This run uses the IHP SG13G2 PDK with a modified .lib file. The gates' delay, capacitance and power values were changed, so the results differ from those of the original IHP SG13G2. The other PDK files (.lef, .gds, wire RC) are unchanged.

==> src/rtl/table_loader.sv <==
// Write-side controller for the three coefficient tables: takes a valid/ready word
// stream and writes one entry of n_words words into each table in turn.
module table_loader #(
    parameter int n_words     = 40,
    parameter int max_entries = 819
) (
    input  logic        clk,
    input  logic        ctrl_reset_n,
    input  logic [26:0] din,
    input  logic        din_valid,
    output logic        din_ready,
    input  logic [1:0]  command,
    output logic [26:0] tdatai,
    output logic [14:0] twraddr,
    output logic [2:0]  twren,
    output logic [9:0]  entry_count,
    output logic        full,
    output logic        idle,
    output logic        done
);
    localparam int wc_w = $clog2(n_words);
    localparam logic [wc_w-1:0] wc_last   = wc_w'(n_words - 1);
    localparam logic [wc_w-1:0] wc_one    = wc_w'(1);
    localparam logic [14:0]     base_step = 15'(n_words);
    localparam logic [9:0]      entry_max = 10'(max_entries);

    localparam logic [1:0] CMD_START = 2'b01;
    localparam logic [1:0] CMD_RESET = 2'b10;
    localparam logic [1:0] CMD_ABORT = 2'b11;

    typedef enum logic [0:0] {ST_IDLE = 1'b0, ST_LOAD = 1'b1} state_t;

    state_t          state_r;
    logic [14:0]     base_r;
    logic [wc_w-1:0] wcount_r;
    logic [1:0]      tsel_r;
    logic [9:0]      entry_count_r;
    logic [26:0]     tdatai_r;
    logic [14:0]     twraddr_r;
    logic [2:0]      twren_r;
    logic            done_r;

    logic            full_s;
    logic            ready_s;
    logic            xfer_s;
    logic            last_word_s;

    // Handshake and status decode; ABORT always blocks the transfer in its cycle.
    always_comb begin
        full_s      = (entry_count_r == entry_max);
        ready_s     = (state_r == ST_LOAD) && (command != CMD_ABORT);
        xfer_s      = ready_s && din_valid;
        last_word_s = (wcount_r == wc_last);
    end

    // Load sequencer with registered table write port.
    always_ff @(posedge clk) begin
        if (!ctrl_reset_n) begin
            state_r       <= ST_IDLE;
            base_r        <= 15'd0;
            wcount_r      <= '0;
            tsel_r        <= 2'd0;
            entry_count_r <= 10'd0;
            tdatai_r      <= 27'd0;
            twraddr_r     <= 15'd0;
            twren_r       <= 3'b000;
            done_r        <= 1'b0;
        end else begin
            twren_r <= 3'b000;
            done_r  <= 1'b0;
            case (state_r)
                ST_IDLE: begin
                    if (command == CMD_START && !full_s) begin
                        wcount_r <= '0;
                        tsel_r   <= 2'd0;
                        state_r  <= ST_LOAD;
                    end else if (command == CMD_RESET) begin
                        base_r        <= 15'd0;
                        entry_count_r <= 10'd0;
                    end else begin
                        state_r <= ST_IDLE;
                    end
                end
                ST_LOAD: begin
                    if (command == CMD_ABORT) begin
                        wcount_r <= '0;
                        tsel_r   <= 2'd0;
                        state_r  <= ST_IDLE;
                    end else if (xfer_s) begin
                        tdatai_r  <= din;
                        twraddr_r <= base_r + 15'(wcount_r);
                        twren_r   <= 3'b001 << tsel_r;
                        if (last_word_s) begin
                            wcount_r <= '0;
                            if (tsel_r == 2'd2) begin
                                // Last word of table 2 closes the entry.
                                tsel_r        <= 2'd0;
                                base_r        <= base_r + base_step;
                                entry_count_r <= entry_count_r + 10'd1;
                                done_r        <= 1'b1;
                                state_r       <= ST_IDLE;
                            end else begin
                                tsel_r <= tsel_r + 2'd1;
                            end
                        end else begin
                            wcount_r <= wcount_r + wc_one;
                        end
                    end else begin
                        state_r <= ST_LOAD;
                    end
                end
                default: begin
                    state_r <= ST_IDLE;
                end
            endcase
        end
    end

    assign din_ready   = ready_s;
    assign tdatai      = tdatai_r;
    assign twraddr     = twraddr_r;
    assign twren       = twren_r;
    assign entry_count = entry_count_r;
    assign full        = full_s;
    assign idle        = (state_r == ST_IDLE);
    assign done        = done_r;
endmodule

==> config.mk <==
export PLATFORM = ihp-sg13g2
export DESIGN_NAME = table_loader
export DESIGN_NICKNAME = d
export VERILOG_FILES = /design/src/rtl/table_loader.sv
export SDC_FILE = /design/constraint.sdc
export NUM_CORES = 1
export LEC_CHECK = 0
export BUFFER_PORTS_ARGS = -buffer_cell sg13g2_buf_2
export CAP_MARGIN = 20
export CORE_MARGIN = 20
export CORE_UTILIZATION = 52
export DETAILED_ROUTE_END_ITERATION = 6
export LIB_FILES = /design/modified/sg13g2_stdcell_typ_1p20V_25C.lib
export PLACE_DENSITY = 0.78
export SYNTH_ARGS = -nofsm -noshare
export SYNTH_HDL_FRONTEND = slang
export SYNTH_SLANG_ARGS = --single-unit
==> constraint.sdc <==
create_clock -name clk -period 3.7 [get_ports clk]
set_clock_uncertainty 0.1 [all_clocks]
set_input_delay 0.555 -clock clk [delete_from_list [all_inputs] [get_ports clk]]
set_output_delay 0.555 -clock clk [all_outputs]
set_load 0.005 [all_outputs]
==> ihp-sg13g2_excerpts/config.mk <==
# From ihp-sg13g2/config.mk (excerpt)
# The design's config.mk overrides what is set with ?=.
export DONT_USE_CELLS += \
sg13g2_lgcp_1 \
sg13g2_sighold \
sg13g2_slgcp_1 \
sg13g2_dfrbp_2
export IO_PLACER_V ?= Metal2
export IO_PLACER_H ?= Metal3
export MIN_ROUTING_LAYER    ?= Metal2
export MAX_ROUTING_LAYER    ?= Metal5
==> ihp-sg13g2_excerpts/tech.lef <==
# From ihp-sg13g2/lef/sg13g2_tech.lef (excerpt)
LAYER Metal2
  TYPE ROUTING ;
  DIRECTION VERTICAL ;
  PITCH 0.48 ;
  WIDTH 0.20 ;
END Metal2
LAYER Metal3
  TYPE ROUTING ;
  DIRECTION HORIZONTAL ;
  PITCH 0.42 ;
  WIDTH 0.20 ;
END Metal3
LAYER Metal4
  TYPE ROUTING ;
  DIRECTION VERTICAL ;
  PITCH 0.48 ;
  WIDTH 0.20 ;
END Metal4
LAYER Metal5
  TYPE ROUTING ;
  DIRECTION HORIZONTAL ;
  PITCH 0.42 ;
  WIDTH 0.20 ;
END Metal5
# From ihp-sg13g2/lef/sg13g2_stdcell.lef (excerpt)
SITE CoreSite
  CLASS CORE ;
  SIZE 0.48 BY 3.78 ;
END CoreSite
==> ihp-sg13g2_excerpts/setRC.tcl <==
# From ihp-sg13g2/setRC.tcl (excerpt)
# Resistance in kohm and capacitance in pF, per um of wire. Final timing uses extracted values instead.
set_layer_rc -layer Metal2 -resistance 2.53519E-03 -capacitance 1.69121E-04
set_layer_rc -layer Metal3 -resistance 1.54329E-03 -capacitance 1.82832E-04
set_layer_rc -layer Metal4 -resistance 6.31424E-04 -capacitance 1.66454E-04
set_layer_rc -layer Metal5 -resistance 6.84051E-04 -capacitance 8.57431E-05
set_wire_rc -signal -resistance 2.07259E-03 -capacitance 1.73072E-04
set_wire_rc -clock -resistance 2.48603E-03 -capacitance 1.44812E-04
==> ihp-sg13g2_excerpts/modified/cells.lib <==
/* modified .lib (not the original values) */
/* Excerpt of the modified library that the flow read. It holds, for a selection of cell families,
   the type with the most total area after synthesis of the first run. It also covers part of the
   worst setup path after layout of the first run. Some of that path's arcs have their delay table,
   with only the index points near the path's slews and loads. Further tables are examples, with
   their first few index points only. Other cells, attributes and tables are omitted. */
/* /design/modified/sg13g2_stdcell_typ_1p20V_25C.lib (modified) */
library (sg13g2_stdcell_typ_1p20V_25C) {
  delay_model : table_lookup;
  capacitive_load_unit (1,pf);
  leakage_power_unit : "1pW";
  time_unit : "1ns";
  voltage_unit : "1V";
  input_threshold_pct_fall : 50;
  input_threshold_pct_rise : 50;
  nom_voltage : 1.2;
  output_threshold_pct_fall : 50;
  output_threshold_pct_rise : 50;
  slew_lower_threshold_pct_fall : 20;
  slew_lower_threshold_pct_rise : 20;
  slew_upper_threshold_pct_fall : 80;
  slew_upper_threshold_pct_rise : 80;
  power_lut_template (POWER_7x7ds1) {
    variable_1 : input_transition_time;
    variable_2 : total_output_net_capacitance;
  }
  lu_table_template (TIMING_DELAY_7x7ds1) {
    variable_1 : input_net_transition;
    variable_2 : total_output_net_capacitance;
  }
  power_lut_template (passive_POWER_7x1ds1) {
    variable_1 : input_transition_time;
  }
  cell (sg13g2_a21oi_1) {
    area : 9.072;
    cell_leakage_power : 190.032;
    pin (Y) {
      direction : "output";
      function : "!((A1*A2)+B1)";
      timing () {
        related_pin : "A1";
        timing_sense : negative_unate;
        timing_type : combinational;
        cell_rise (TIMING_DELAY_7x7ds1) {
          index_1 ("0.0186, 0.0966");
          index_2 ("0.001, 0.0234, 0.039");
          values ( \
            "0.0375282, 0.142962, 0.214989", \
            "0.0581182, 0.16893, 0.241295" \
          );
        }
      }
      internal_power () {
        related_pin : "B1";
        rise_power (POWER_7x7ds1) {
          index_1 ("0.0186, 0.0966");
          index_2 ("0.001, 0.0234");
          values ( \
            "0.00233707, 0.00280336", \
            "0.00227512, 0.00254401" \
          );
        }
      }
    }
    pin (A1) {
      direction : "input";
      capacitance : 0.00283308;
      rise_capacitance : 0.00280676;
      fall_capacitance : 0.0028594;
    }
    pin (A2) {
      direction : "input";
      capacitance : 0.00286652;
      rise_capacitance : 0.00291007;
      fall_capacitance : 0.00282297;
    }
    pin (B1) {
      direction : "input";
      capacitance : 0.00270559;
      rise_capacitance : 0.00277187;
      fall_capacitance : 0.00263932;
    }
  }
  cell (sg13g2_and2_1) {
    area : 9.072;
    cell_leakage_power : 178.893;
    pin (X) {
      direction : "output";
      function : "(A*B)";
      timing () {
        related_pin : "A";
        timing_sense : positive_unate;
        timing_type : combinational;
        cell_rise (TIMING_DELAY_7x7ds1) {
          index_1 ("0.0186, 0.0966, 0.174");
          index_2 ("0.001, 0.0234, 0.039");
          values ( \
            "0.0709383, 0.144538, 0.1913", \
            "0.105381, 0.180022, 0.226703", \
            "0.127984, 0.203509, 0.250431" \
          );
        }
      }
    }
    pin (A) {
      direction : "input";
      capacitance : 0.00195777;
      rise_capacitance : 0.00195916;
      fall_capacitance : 0.00195637;
    }
    pin (B) {
      direction : "input";
      capacitance : 0.00195281;
      rise_capacitance : 0.00199391;
      fall_capacitance : 0.00191171;
    }
  }
  cell (sg13g2_buf_2) {
    area : 9.072;
    pin (X) {
      direction : "output";
      function : "A";
      timing () {
        related_pin : "A";
        timing_sense : positive_unate;
        timing_type : combinational;
        cell_rise (TIMING_DELAY_7x7ds1) {
          index_1 ("0.0966, 0.174");
          index_2 ("0.001, 0.0468, 0.078");
          values ( \
            "0.102859, 0.181195, 0.229284", \
            "0.129506, 0.209472, 0.257634" \
          );
        }
        cell_fall (TIMING_DELAY_7x7ds1) {
          index_1 ("0.0186, 0.0966");
          index_2 ("0.001, 0.0468");
          values ( \
            "0.0671525, 0.134825", \
            "0.107062, 0.176164" \
          );
        }
      }
    }
    pin (A) {
      direction : "input";
      capacitance : 0.00185967;
      rise_capacitance : 0.00189073;
      fall_capacitance : 0.00182862;
    }
  }
  cell (sg13g2_buf_8) {
    area : 23.5872;
    cell_leakage_power : 1232.99;
    pin (X) {
      direction : "output";
      function : "A";
    }
    pin (A) {
      direction : "input";
      capacitance : 0.0060817;
      rise_capacitance : 0.00618328;
      fall_capacitance : 0.00598013;
    }
  }
  cell (sg13g2_dfrbpq_1) {
    area : 48.9888;
    cell_leakage_power : 1061.87;
    pin (Q) {
      direction : "output";
      function : "IQ";
      timing () {
        related_pin : "CLK";
        timing_sense : non_unate;
        timing_type : rising_edge;
        cell_rise (TIMING_DELAY_7x7ds1) {
          index_1 ("0.0186, 0.0966, 0.174");
          index_2 ("0.001, 0.0234");
          values ( \
            "0.182885, 0.259221", \
            "0.226843, 0.303851", \
            "0.256876, 0.333742" \
          );
        }
      }
    }
    pin (CLK) {
      direction : "input";
      capacitance : 0.00276968;
      rise_capacitance : 0.00296935;
      fall_capacitance : 0.00253673;
      internal_power () {
        rise_power (passive_POWER_7x1ds1) {
          index_1 ("0.0186, 0.0966, 0.174");
          values ( \
            "0.0149132, 0.0143917, 0.0144273" \
          );
        }
      }
    }
    pin (D) {
      direction : "input";
      capacitance : 0.00141962;
      rise_capacitance : 0.00140953;
      fall_capacitance : 0.00142972;
    }
    pin (RESET_B) {
      direction : "input";
      capacitance : 0.00508666;
      rise_capacitance : 0.00509659;
      fall_capacitance : 0.00507838;
    }
    ff (IQ,IQN) {
      clear : "RESET_B'";
      clocked_on : "CLK";
      next_state : "D";
    }
  }
  cell (sg13g2_inv_1) {
    area : 5.4432;
    cell_leakage_power : 115.926;
    pin (Y) {
      direction : "output";
      function : "!(A)";
      timing () {
        related_pin : "A";
        timing_sense : negative_unate;
        timing_type : combinational;
        cell_rise (TIMING_DELAY_7x7ds1) {
          index_1 ("0.0186, 0.0966, 0.174, 0.3294");
          index_2 ("0.001, 0.0234");
          values ( \
            "0.0246776, 0.101876", \
            "0.0478001, 0.152855", \
            "0.0593512, 0.193236", \
            "0.07374, 0.255704" \
          );
        }
      }
    }
    pin (A) {
      direction : "input";
      capacitance : 0.00209324;
      rise_capacitance : 0.00213102;
      fall_capacitance : 0.00205547;
    }
  }
  cell (sg13g2_mux2_1) {
    area : 18.144;
    cell_leakage_power : 285.753;
    pin (X) {
      direction : "output";
      function : "(!S*A0)+(S*A1)";
      timing () {
        related_pin : "A0";
        timing_sense : positive_unate;
        timing_type : combinational;
        cell_rise (TIMING_DELAY_7x7ds1) {
          index_1 ("0.0186, 0.0966");
          index_2 ("0.001, 0.0234, 0.039");
          values ( \
            "0.0730967, 0.138437, 0.179507", \
            "0.105955, 0.171603, 0.212762" \
          );
        }
      }
    }
    pin (A0) {
      direction : "input";
      capacitance : 0.00289177;
      rise_capacitance : 0.00293593;
      fall_capacitance : 0.0028476;
    }
    pin (A1) {
      direction : "input";
      capacitance : 0.00299999;
      rise_capacitance : 0.00304398;
      fall_capacitance : 0.00295601;
    }
    pin (S) {
      direction : "input";
      capacitance : 0.00525232;
      rise_capacitance : 0.00530045;
      fall_capacitance : 0.00520419;
    }
  }
  cell (sg13g2_nand2_1) {
    area : 7.2576;
    cell_leakage_power : 134.868;
    pin (Y) {
      direction : "output";
      function : "!(A*B)";
      timing () {
        related_pin : "B";
        timing_sense : negative_unate;
        timing_type : combinational;
        cell_rise (TIMING_DELAY_7x7ds1) {
          index_1 ("0.0186, 0.0966");
          index_2 ("0.001, 0.0234");
          values ( \
            "0.0219777, 0.0748967", \
            "0.0433564, 0.110783" \
          );
        }
        cell_fall (TIMING_DELAY_7x7ds1) {
          index_1 ("0.0186, 0.0966");
          index_2 ("0.0234, 0.039, 0.0648");
          values ( \
            "0.106385, 0.159243, 0.246608", \
            "0.137, 0.190508, 0.278089" \
          );
        }
      }
      internal_power () {
        related_pin : "B";
        rise_power (POWER_7x7ds1) {
          index_1 ("0.0186, 0.0966, 0.174");
          index_2 ("0.001, 0.0234");
          values ( \
            "0.00304986, 0.00328054", \
            "0.00281134, 0.0030677", \
            "0.00299324, 0.00297128" \
          );
        }
      }
    }
    pin (A) {
      direction : "input";
      capacitance : 0.00245304;
      rise_capacitance : 0.00248849;
      fall_capacitance : 0.00241759;
    }
    pin (B) {
      direction : "input";
      capacitance : 0.0025314;
      rise_capacitance : 0.00263163;
      fall_capacitance : 0.00243117;
    }
  }
  cell (sg13g2_nor2_1) {
    area : 7.2576;
    cell_leakage_power : 90.3866;
    pin (Y) {
      direction : "output";
      function : "!(A+B)";
      timing () {
        related_pin : "A";
        timing_sense : negative_unate;
        timing_type : combinational;
        cell_rise (TIMING_DELAY_7x7ds1) {
          index_1 ("0.0186, 0.0966, 0.174");
          index_2 ("0.001, 0.0234, 0.039");
          values ( \
            "0.0574686, 0.236896, 0.359894", \
            "0.0898865, 0.279535, 0.402946", \
            "0.107501, 0.316739, 0.441724" \
          );
        }
      }
    }
    pin (A) {
      direction : "input";
      capacitance : 0.00316231;
      rise_capacitance : 0.00313267;
      fall_capacitance : 0.00319195;
    }
    pin (B) {
      direction : "input";
      capacitance : 0.00303582;
      rise_capacitance : 0.00311248;
      fall_capacitance : 0.00295915;
    }
  }
  cell (sg13g2_o21ai_1) {
    area : 9.072;
    cell_leakage_power : 195.026;
    pin (Y) {
      direction : "output";
      function : "!((A1+A2)*B1)";
      timing () {
        related_pin : "A1";
        timing_sense : negative_unate;
        timing_type : combinational;
        cell_rise (TIMING_DELAY_7x7ds1) {
          index_1 ("0.0186, 0.0966");
          index_2 ("0.001, 0.0234, 0.039");
          values ( \
            "0.0735256, 0.24599, 0.364082", \
            "0.104883, 0.281635, 0.400039" \
          );
        }
      }
    }
    pin (A1) {
      direction : "input";
      capacitance : 0.00262981;
      rise_capacitance : 0.00270206;
      fall_capacitance : 0.00255756;
    }
    pin (A2) {
      direction : "input";
      capacitance : 0.00260567;
      rise_capacitance : 0.00275148;
      fall_capacitance : 0.00245985;
    }
    pin (B1) {
      direction : "input";
      capacitance : 0.00250351;
      rise_capacitance : 0.0025737;
      fall_capacitance : 0.00243332;
    }
  }
  cell (sg13g2_or3_1) {
    area : 12.7008;
    cell_leakage_power : 223.119;
    pin (X) {
      direction : "output";
      function : "(A+B+C)";
      timing () {
        related_pin : "A";
        timing_sense : positive_unate;
        timing_type : combinational;
        cell_rise (TIMING_DELAY_7x7ds1) {
          index_1 ("0.0186, 0.0966");
          index_2 ("0.001, 0.0234");
          values ( \
            "0.0522907, 0.10708", \
            "0.085408, 0.140516" \
          );
        }
      }
    }
    pin (A) {
      direction : "input";
      capacitance : 0.00249046;
      rise_capacitance : 0.00250062;
      fall_capacitance : 0.00248031;
    }
    pin (B) {
      direction : "input";
      capacitance : 0.00242652;
      rise_capacitance : 0.0024618;
      fall_capacitance : 0.00239124;
    }
    pin (C) {
      direction : "input";
      capacitance : 0.00230696;
      rise_capacitance : 0.00239941;
      fall_capacitance : 0.00221451;
    }
  }
  cell (sg13g2_tiehi) {
    area : 7.2576;
    cell_leakage_power : 112.648;
    pin (L_HI) {
      direction : "output";
      function : "1";
    }
  }
  cell (sg13g2_xor2_1) {
    area : 14.5152;
    cell_leakage_power : 277.226;
    pin (X) {
      direction : "output";
      function : "(A^B)";
      timing () {
        related_pin : "A";
        timing_sense : non_unate;
        timing_type : combinational;
        cell_rise (TIMING_DELAY_7x7ds1) {
          index_1 ("0.0186, 0.0966, 0.174");
          index_2 ("0.001, 0.0234, 0.039");
          values ( \
            "0.0687097, 0.22308, 0.328809", \
            "0.102187, 0.261807, 0.36788", \
            "0.122674, 0.294407, 0.401367" \
          );
        }
      }
    }
    pin (A) {
      direction : "input";
      capacitance : 0.00459622;
      rise_capacitance : 0.00465092;
      fall_capacitance : 0.0045415;
    }
    pin (B) {
      direction : "input";
      capacitance : 0.00410849;
      rise_capacitance : 0.00417342;
      fall_capacitance : 0.00404356;
    }
  }
}
(results with the modified .lib)
# After elaboration in Yosys (flattened, before gate mapping)
# Index checks and enable logic that the tools add are counted.
word_totals:
  reg_bits: 80
  latch_bits: 0
  mem_bits_rw: 0
  rom_bits: 0
  input_bits: 32
  output_inout_bits: 59
  wordCells: 78
  mem_count: 0
op_classes:
  add_sub_neg: 5
  mul: 0
  div: 0
  magnitude_cmp: 0
  eq_ne: 16
  shift: 1
  mux: 32
  bitwise: 5
  n_reduce_logical: 10
op_table:
  columns: ["operator", "count"]
  rows:
  - ["$mux W15", 6]
  - ["$mux W10", 6]
  - ["$pmux W15 S2", 1]
  - ["$mux W6", 4]
  - ["$pmux W10 S2", 1]
  - ["$add A15 B6 Y15", 1]
  - ["$add A15 B6 Y15 const B", 1]
  - ["$pmux W6 S2", 1]
  - ["$add A10 B1 Y10 const B", 1]
  - ["$eq A10 B10 Y1 const B", 1]
  - ["$mux W2", 5]
  - ["$ne A2 B1 Y1 const B", 5]
  - ["$add A6 B1 Y6 const B", 1]
  - ["$eq A2 B2 Y1 const B", 3]
  - ["$eq A6 B6 Y1 const B", 1]
  - ["$mux W1", 6]
  - ["$ne A2 B2 Y1 const B", 3]
  - ["$ne A3 B1 Y1 const B", 2]
  - ["$reduce_and A3 Y1", 2]
  - ["$reduce_and A6 Y1", 1]
  - ["$not A1 Y1", 5]
  - ["$reduce_or A5 Y1", 1]
  - ["$pmux W2 S2", 1]
  - ["$reduce_or A4 Y1", 1]
  - ["other kinds (7)", 9]

# Logic depth before layout (Yosys ltp)
# Gate-level depths: netlist of the first run.
logic_depth:
  depth_word: 6
  ltp_mapped: 8
  ltp_nobuf: 6

# Worst setup path before layout of the first run
# No wires, ideal clock.
synth_path:
  path_kind: "input to output"
  startpoint: "in command[1]"
  endpoint: "out din_ready"
  arrival_ns: 0.814
  required_time_ns: 3.045
  path_slack_ns: 2.231
  path_stages: 3
  path_buffers: 0
  path_cell_list: "nand2_1 -> nand2_1 -> inv_1"
synth_via:
  elab_chain_len: 2
synth_rtl:
  columns: ["item", "line", "text"]
  rows:
  - ["start, declared", "12", "input logic [1:0] command,"]
  - ["$ne A2 B2 Y1", "51", "ready_s = (state_r == ST_LOAD) && (command != CMD_ABORT);"]
  - ["$logic_and A1 B1 Y1", "51", null]
  - ["end, declared", "11", "output logic din_ready,"]
# Every way passes these cells.

# Worst setup path in the final report of the first run
# Same ends and word-level chain as after synthesis.

# The excerpt's cells in the synthesized netlist of the first run
synth_cell_usage:
  columns: ["cell", "count", "total_area_um2"]
  rows:
  - ["dfrbpq_1", 77, 3772.1]
  - ["nand2_1", 84, 609.6]
  - ["a21oi_1", 64, 580.6]
  - ["o21ai_1", 30, 272.2]
  - ["nor2_1", 24, 174.2]
  - ["xor2_1", 12, 174.2]
  - ["and2_1", 18, 163.3]
  - ["buf_8", 6, 141.5]
  - ["mux2_1", 6, 108.9]
  - ["or3_1", 7, 88.9]
  - ["inv_1", 10, 54.4]
  - ["buf_2", 5, 45.4]
  - ["tiehi", 1, 7.3]
  - ["types not in the excerpt (21)", 92, 963.3]
  - ["total", 436, 7155.9]

# Cell delays on the worst setup path of the routed design of the first run
# Loads are pin plus wire capacitance. Wire resistance can move a delay away from a plain table lookup.
layout_path_start:
  path_kind: "input to output"
  port_arrival_ns: 0.5550
layout_path_arcs:
  columns: ["cell", "arc", "edge_in_out", "input_wire_delay_ns", "input_transition_ns", "output_load_pF", "cell_delay_ns"]
  rows:
  - ["buf_2", "A to X", "fall to fall", 0.0001, 0.0002, 0.0180, 0.0827]
  - ["nand2_1", "B to Y", "fall to rise", 0.0002, 0.0428, 0.0181, 0.0724]
  - ["nand2_1", "B to Y", "rise to fall", 0.0002, 0.0725, 0.0302, 0.1505]
  - ["inv_1", "A to Y", "fall to rise", 0.0003, 0.1529, 0.0189, 0.1568]
  - ["buf_2", "A to X", "rise to rise", 0.0001, 0.1338, 0.0102, 0.1316]
layout_path_end:
  arrival_ns: 1.1500
  required_time_ns: 3.0450
  path_slack_ns: 1.8950

(results with the modified .lib)
==> results_dict.tcl, run 1 <==
set metrics [dict create \
    crit_slowest_cell "inv_1" \
    finalHoldViolCount 0 \
    portBuffers 90 \
    setup_viol 0 \
    synthesis.instances 436 \
    cp_slowest_stage_delay_ns 0.16 \
    grt_setup_unrepaired "no" \
    cts.sinks 77 \
    die_w_um 157 \
    fanout_violations 1 \
    antenna_found_initial 0 \
    p_leak_nw 615 \
    critPathTopFamily "buffers and inverters" \
    synth_area_per_cell_um2 16.4 \
    path_cells "buf_2, nand2_1, nand2_1, inv_1, buf_2" \
    worst_pin_slew_ns 0.267 \
    route.metal3.wl_mm 5.75 \
    period_share_pct 48.8 \
    ant_nets 0 \
    finalCriticalPeriod_ns 1.81 \
    worst_slack_ns 1.89 \
    ys_types 34 \
    place.gp.congestion 0.496 \
    clk_path_buf_depth 2 \
    drt_iter0_drc 222 \
    fmaxAchievable_ghz 0.554 \
    overflow 0 \
    slew_headroom_pct 89.4 \
    post_cts_resize_count 0 \
    syn_to_final_growth_pct 23.0 \
    nWellTaps 0 \
    layout-drive-gt1-share_pct 18.9 \
    violations "max-fanout violations" \
    via_per_inst 5.51 \
    crit_buf_inv 3 \
    outcome "finished, violations left" \
    dieHeight_um 157 \
    via_count 3416 \
    final_util_pct 66.3 \
    grt_usage_pct 7.54 \
    cts_tree "built" \
    finalWirelength_mm 13.6 \
    ys.flop_type "dfrbpq_1" \
    synth-seq-cells 77 \
    grt_pass1_wl_mm 21.2 \
    design_power_total_mw 2.44 \
    min_path_type "reg2reg" \
    endpoint_kind "primary output" \
    critPathKind "in2out" \
    ys_seq_area_share_pct 52.7 \
    wl_per_cell_um 22.0 \
    clkLatencyLatePin_ns 0.32 \
    antennaDiodeCount 0 \
    dp_hpwl_mm 10.7 \
    io_pins 91 \
    dieArea_mm2 0.0247 \
    postCtsSetupRepairBufs 0 \
    yosys_warnings 1 \
    nets 651 \
    dr.pass1.iters 4 \
    rrSetupSlack_ns 2.00 \
    ctsHoldBuffers 0 \
    cp.arrival_ns 1.15 \
    crit_path_start_kind "input port" \
    fin_setup_tns_ns 0 \
    cts_htree_levels 4 \
    dp_slack_ns 1.68 \
    metal2Wirelength_mm 7.23 \
    coreArea_mm2 0.0133 \
    row_count 30 \
    start_util_pct 53.9 \
    drv_cap 0 \
    fillCellCount 674 \
    worstPathMaxFanout 7 \
    drcViolationCount 0 \
    clk_pin_slew_worst_paths_ns 0.03 \
    required_ns 3.04 \
    ir_drop_uv 6470 \
    metal4RoutedLength_um 602 \
    syn_area_mm2 0.00716 \
    powerDensity_mw_per_mm2 278 \
    cts_root_buf "buf_4" \
    maxSlewViolCount 0 \
    grt_max_degree 17 \
    cts_buffers 17 \
    grt_pass1_vias 3423 \
]
state kept, by name, summed over array words and instances, names as in the netlist:
name         count
state_r          1
entry_count     10
wcount_r         6
tsel_r           2
twren            3
base_r          12
tdatai          27
done             1
twraddr         15
final timing paths:
path	from	end	cells after the start
max	command[1]	din_ready	5
max reg2reg	state_r	tdatai[2]	8
min reg2reg	tdatai[14]	tdatai[14]	2
min	tdatai[14]	tdatai[14]	2
layout by cell type (no fill, tap or decap), drive strengths merged, types with 10 or more instances in the layout:
cell type | netlist | final
tiehi | 1 | 77
nand2 | 84 | 84
nand3 | 20 | 20
o21ai | 30 | 30
nor2 | 24 | 24
and2 | 18 | 18
buf | 33 | 142
a21oi | 65 | 65
inv | 10 | 10
dfrbpq | 77 | 77
xor2 | 12 | 12
power breakdown:
group | total [mW] | internal (mW) | switching, mW
combinational | 0.0987 | 0.0507 | 0.0480
sequential | 1.56 | 1.55 | 0.00781
clock | 0.789 | 0.589 | 0.199
total | 2.44 | 2.19 | 0.255
kinds of logic (layout without fill, tap and decap cells):
logic type | Yosys count | after routing | synth area share (%)
other | 1 | 77 | 0.101
muxes | 6 | 6 | 1.52
buffers and inverters | 44 | 152 | 6.21
xor gates and xnor gates | 15 | 15 | 3.04
AOI/OAI and AO/OA | 100 | 100 | 13.0
and+or+nand+nor | 193 | 193 | 23.5
DFF | 77 | 77 | 52.7
stage by stage:
step	hold WS (ns)	cell area, µm²	cells
4_1_cts	0.211	8800	620
2_1_floorplan	0.197	7710	512
6_report	0.208	8800	620
5_1_grt	0.223	8800	620
3_5_place_dp	0.200	8370	600
3_3_place_gp	0.197	8370	600
layer usage:
metal	GRT usage [%]	part of all wire, %	up-vias
Metal5	0	0.39	-
Metal4	0	4.4	2
Metal3	11.5	42	86
Metal2	19.6	53	1499
Metal1	-	-	1829
cell usage after synthesis, types with 2 or more instances:
master    instances  area share, %
a21oi_1          64            8.1
a22oi_1           3           0.45
and2_1           18            2.3
and3_1            2           0.35
and4_2            3           0.68
buf_1            18            1.8
buf_2             5           0.63
buf_4             4           0.81
buf_8             6            2.0
dfrbpq_1         77             53
inv_1            10           0.76
mux2_1            6            1.5
nand2_1          84            8.5
nand2b_1          4           0.51
nand3_1          20            2.5
nand3b_1          5           0.89
nand4_1           9            1.4
nor2_1           24            2.4
nor3_1            7           0.89
o21ai_1          30            3.8
or2_1             3           0.38
or3_1             7            1.2
or4_1             3           0.61
xnor2_1           3           0.61
xor2_1           12            2.4
area by class of cell:
class	instances	area, µm²	area share [%]
multi-input combinational	314	2930	33.3
inverter	10	54.4	0.618
clock buffer	20	435	4.95
sequential	77	3770	42.9
timing repair buffer	122	1050	11.9
tie	77	559	6.35
worst reg2reg max path: stages, from the launching register on:
cell and delay [ns]:
dfrbpq_1 0.27, and2_1 0.14, and2_1 0.13, buf_1 0.19
buf_1 0.19, buf_1 0.19, buf_1 0.21, nand2_1 0.07
a21oi_1 0.05
Note: power is estimated with default switching activity, not from simulation.
==> run 2: changes to the inputs <==
==> constraint.sdc (replaced) <==
create_clock -name clk -period 1.75 [get_ports clk]
set_clock_uncertainty 0.1 [all_clocks]
set_input_delay 0.2625 -clock clk [delete_from_list [all_inputs] [get_ports clk]]
set_output_delay 0.2625 -clock clk [all_outputs]
set_load 0.005 [all_outputs]
(results with the modified .lib)
==> run 2 against run 1 <==
Net effect: the flow still finishes with violations (max-fanout violations); global-route usage is 0.62 points higher; sequential power is 110% higher; final cell count is 5.3% higher; register-to-register slack worse by 1.8 ns; sequential share of layout area is 2.3 points lower; largest cell class unchanged.
==> results_dict.tcl, run 2 (synthesis gave the netlist of run 1 again) <==
set metrics [dict create \
    grt_pass1_vias 3540 \
    ant_nets 0 \
    drv_cap 0 \
    dieHeight_um 157 \
    outcome "finished, violations left" \
    required_ns 1.84 \
    drcViolationCount 0 \
    grt_usage_pct 8.15 \
    drt_iter0_drc 241 \
    postCtsSetupRepairBufs 0 \
    antennaDiodeCount 0 \
    period_share_pct 86.4 \
    largest_reg_flops 27 \
    final_cells 653 \
    min_path_type "in2reg" \
    worstRegToRegCells 6 \
    cts_tree "built" \
    route.metal3.wl_mm 5.79 \
    grt_max_degree 17 \
    via_count 3582 \
    cts.sinks 77 \
    p_clk_share_pct 31.8 \
    dieArea_mm2 0.0247 \
    fmaxAchievable_ghz 0.662 \
    violations "max-fanout violations" \
    top_layer_used "Metal5" \
    cellInternalPower_mw 4.69 \
    layout_common_cells "buf_2 (90), nand2_1 (84), dfrbpq_1 (77), tiehi (77), a21oi_1 (64)" \
    finalWirelength_mm 14.4 \
    p_sw_share_pct 10.3 \
    layout-drive-gt1-share_pct 17.9 \
    fanout_violations 1 \
    worstPathMaxFanout 8 \
    p_comb_share_pct 5.2 \
    cts_root_buf "buf_4" \
    dp_hpwl_mm 10.8 \
    coreArea_mm2 0.0133 \
    post_cts_resize_count 0 \
    grt_pass1_wl_mm 22.6 \
    metal4RoutedLength_um 682 \
    maxSlewViolCount 0 \
    cts_htree_levels 4 \
    crit_path_start_kind "flip-flop" \
    r2r_start "wcount_r[0]" \
    worst_pin_slew_ns 0.268 \
    die_w_um 157 \
    place_inst 605 \
    ir_drop_uv 5670 \
    ctsHoldBuffers 26 \
    metal2Wirelength_mm 7.90 \
    min-delay-start "din_valid" \
    nWellTaps 0 \
    p_leak_nw 580 \
    overflow 0 \
    fin_setup_tns_ns 0 \
    endpoint_kind "flip-flop" \
    min_to "wcount_r[4]" \
    fillCellCount 630 \
    hold_depth 4 \
    clkLatencyLatePin_ns 0.33 \
    powerDensity_mw_per_mm2 562 \
    setup_viol 0 \
    grt_setup_unrepaired "no" \
    dr.pass1.iters 4 \
    worstReg2RegEnd "base_r[14]" \
    clk_pin_slew_worst_paths_ns 0.04 \
    antenna_found_initial 0 \
    nets 684 \
    row_count 30 \
    syn_to_final_growth_pct 29.9 \
    multi_input_area_mm2 0.00293 \
    rrSetupSlack_ns 0.24 \
    wl_per_cell_um 22.1 \
    place.gp.congestion 0.493 \
    final_common_cell "buf_2" \
    via_per_inst 5.49 \
    start_util_pct 53.9 \
    clk_path_buf_depth 2 \
    cp.arrival_ns 1.60 \
    critPathKind "reg2reg" \
    slew_headroom_pct 89.3 \
    seq_area_mm2 0.00377 \
    io_pins 91 \
    p_switching_uw 536 \
    cts_buffers 17 \
    finalHoldViolCount 0 \
    finalCriticalPeriod_ns 1.51 \
    pwr-share-seq_pct 63.0 \
    portBuffers 90 \
]
-- run 2: how the worst max path moves through the flow --
stage / slack (ns) / to / cells after the start / startpoint
floorplan: 0.50 / base_r[7] / 8 / wcount_r[0]
global placement: 0.34 / base_r[14] / 6 / wcount_r[0]
detailed placement: 0.26 / base_r[14] / 6 / wcount_r[1]
CTS: 0.25 / base_r[14] / 6 / wcount_r[1]
global route: 0.13 / base_r[14] / 6 / wcount_r[0]
finish: 0.24 / base_r[14] / 6 / wcount_r[0]
-- run 2: through the flow --
step           area, µm²  util [%]  total power [mW]  setup WS (ns)  hold slack (ns)
3_3_place_gp        8400      63.3              3.53          0.336            0.196
6_report            9300      70.0              5.22          0.239            0.120
5_1_grt             9300      70.0              5.35          0.131           0.0995
3_5_place_dp        8400      63.3              3.54          0.262            0.201
2_1_floorplan       7710         -              3.45          0.504            0.197
4_1_cts             9260      69.7              5.25          0.246          0.00743
-- run 2: cell type report --
| class | instances | share of cell area, % |
|---|---|---|
| clock buffers | 20 | 4.68 |
| inverters | 10 | 0.586 |
| multi-input cells | 314 | 31.5 |
| flip-flops and latches | 77 | 40.6 |
| tie cells | 77 | 6.01 |
| repair buffers | 155 | 16.6 |
-- run 2: worst max-delay path: stages, from the launching register on --
cell and delay [ns]:
dfrbpq_1 0.27, and3_1 0.26, and3_2 0.22, a21oi_2 0.08, buf_1 0.14, nor4_1 0.22
nand3b_1 0.09
-- run 2: power by group through the flow --
stage,combinational [mW],clock [mW],sequential (mW)
detailed placement,0.209,0,3.33
global placement,0.204,0,3.33
global route,0.299,1.76,3.29
CTS,0.266,1.69,3.29
finish,0.274,1.66,3.29
floorplan,0.126,0,3.32
-- run 2: metal layers --
layer,up-vias,GRT usage [%]
Metal2,1564,22.7
Metal4,2,0
Metal3,115,11.3
Metal5,-,0
Metal1,1901,-
==> run 3: changes to the inputs <==
--- a/config.mk
+++ b/config.mk
@@ -9,6 +9,7 @@
 export CAP_MARGIN = 20
 export CORE_MARGIN = 20
 export CORE_UTILIZATION = 52
+export CTS_BUF_LIST = sg13g2_buf_2
 export DETAILED_ROUTE_END_ITERATION = 6
 export LIB_FILES = /design/modified/sg13g2_stdcell_typ_1p20V_25C.lib
 export PLACE_DENSITY = 0.78
(results with the modified .lib)
==> run 3 against run 2 <==
Net effect: core utilization down 2.0 points; via count down 0.78%; the flow still finishes with violations (max-fanout violations); setup slack worse by 0.029 ns.
==> results_dict.tcl, run 3 (synthesis gave the netlist of run 1 again) <==
set metrics [dict create \
    crit_buf_inv 1 \
    min-delay-start "din_valid" \
    clk_path_buf_depth 2 \
    worstPathMaxFanout 8 \
    finalWirelength_mm 14.3 \
    route.metal3.wl_mm 5.77 \
    worst_pin_slew_ns 0.273 \
    worstReg2RegEnd "base_r[14]" \
    via_count 3554 \
    fmaxAchievable_ghz 0.649 \
    cts.sinks 77 \
    antennaDiodeCount 0 \
    grt_setup_unrepaired "no" \
    dr.pass1.iters 4 \
    postCtsSetupRepairBufs 0 \
    endpoint_kind "flip-flop" \
    io_pins 91 \
    maxSlewViolCount 0 \
    pwr-share-seq_pct 77.3 \
    p_comb_share_pct 6.5 \
    min_path_type "in2reg" \
    hold_depth 4 \
    via_per_inst 5.44 \
    wl_per_cell_um 22.0 \
    grt_usage_pct 8.08 \
    nWellTaps 0 \
    layout_common_cells "buf_2 (107), nand2_1 (84), dfrbpq_1 (77), tiehi (77), a21oi_1 (64)" \
    portBuffers 90 \
    dieArea_mm2 0.0247 \
    critPathTopFamily "simple AND/OR/NAND/NOR gates" \
    drcViolationCount 0 \
    finalCriticalPeriod_ns 1.54 \
    syn_to_final_growth_pct 26.2 \
    layout-drive-gt1-share_pct 17.5 \
    clkLatencyLatePin_ns 0.33 \
    nets 684 \
    r2r_start "wcount_r[1]" \
    clk_pin_slew_worst_paths_ns 0.07 \
    crit_path_start_kind "flip-flop" \
    path_cells "and3_1, and3_2, a21oi_2, buf_1, nor4_1, nand3b_1" \
    slew_headroom_pct 89.1 \
    grt_pass1_wl_mm 22.5 \
    cp.arrival_ns 1.64 \
    cts_root_buf "buf_2" \
    dieHeight_um 157 \
    dp_hpwl_mm 10.8 \
    row_count 30 \
    p_clk_share_pct 16.2 \
    rrSetupSlack_ns 0.21 \
    metal4RoutedLength_um 359 \
    die_w_um 157 \
    ctsHoldBuffers 28 \
    ant_nets 0 \
    largest_reg_flops 27 \
    start_util_pct 53.9 \
    period_share_pct 88.0 \
    place.gp.congestion 0.493 \
    p_leak_nw 596 \
    finalHoldViolCount 0 \
    antenna_found_initial 0 \
    p_sw_share_pct 11.5 \
    setup_viol 0 \
    violations "max-fanout violations" \
    p_switching_uw 484 \
    cp_slowest_stage_delay_ns 0.29 \
    final_common_cell "buf_2" \
    final_util_pct 68.0 \
    outcome "finished, violations left" \
    cts_tree "built" \
    overflow 0 \
    grt_pass1_vias 3540 \
    ir_drop_uv 6280 \
    cts_buffers 17 \
    coreArea_mm2 0.0133 \
    drt_iter0_drc 223 \
    cts_htree_levels 4 \
    crit_slowest_cell "dfrbpq_1" \
    critPathKind "reg2reg" \
    post_cts_resize_count 0 \
    grt_max_degree 17 \
    min_to "wcount_r[4]" \
    drv_cap 0 \
    metal2Wirelength_mm 8.22 \
    powerDensity_mw_per_mm2 467 \
    worstRegToRegCells 6 \
    fanout_violations 1 \
    cellInternalPower_mw 3.74 \
    required_ns 1.85 \
    whs_ns 0.109 \
    fin_setup_tns_ns 0 \
]
==> run 3: cell count changes in the layout (fill, tap and decap cells not counted) <==
cell / before / now
buf_2: 90 / 107
buf_8: 16 / 0
buf_4: 4 / 0
inv_1: 10 / 13
==> run 3: how the worst max path moves through the flow <==
stage	from	endpoint	slack, ns	cells after the start
2_1_floorplan	wcount_r[0]	base_r[7]	0.50	8
3_3_place_gp	wcount_r[0]	base_r[14]	0.34	6
3_5_place_dp	wcount_r[1]	base_r[14]	0.26	6
4_1_cts	entry_count[0]	full	0.22	4
5_1_grt	entry_count[0]	full	0.09	4
6_report	wcount_r[1]	base_r[14]	0.21	6
==> run 3: per-layer routing <==
metal / global-route usage (%) / vias to the layer above / part of all wire [%]
Metal2: 22.4 / 1585 / 57
Metal1: - / 1889 / -
Metal5: 0 / - / 0
Metal3: 11.3 / 80 / 40
Metal4: 0 / 0 / 2.5
==> run 3: tightest hold or removal path: stages <==
cell,delay [ns]
buf_2,0.07
nand4_1,0.03
and2_1,0.09
nor3_1,0.05
==> run 3: per-stage QoR <==
| stage | setup slack, ns | power (mW) | instances | instance area, µm² |
|---|---|---|---|---|
| 6_report | 0.210 | 4.22 | 653 | 9030 |
| 2_1_floorplan | 0.504 | 3.45 | 512 | 7710 |
| 3_5_place_dp | 0.262 | 3.54 | 605 | 8400 |
| 4_1_cts | 0.217 | 4.23 | 653 | 9030 |
| 3_3_place_gp | 0.336 | 3.53 | 605 | 8400 |
| 5_1_grt | 0.0910 | 4.32 | 653 | 9030 |
==> run 3: area by class of cell <==
class / count / area (µm²)
tie: 77 / 559
clock buffer: 17 / 154
multi-input combinational: 314 / 2930
timing repair buffer: 155 / 1540
sequential: 77 / 3770
inverter: 10 / 54.4
fill: 651 / 4250
clock inverter: 3 / 16.3
==> run 3: power by group through the flow <==
| stage | registers, mW | clock network (mW) | logic (mW) |
|---|---|---|---|
| floorplan | 3.32 | 0 | 0.126 |
| finish | 3.26 | 0.684 | 0.273 |
| CTS | 3.26 | 0.703 | 0.269 |
| global route | 3.26 | 0.770 | 0.298 |
| global placement | 3.33 | 0 | 0.204 |
| detailed placement | 3.33 | 0 | 0.209 |
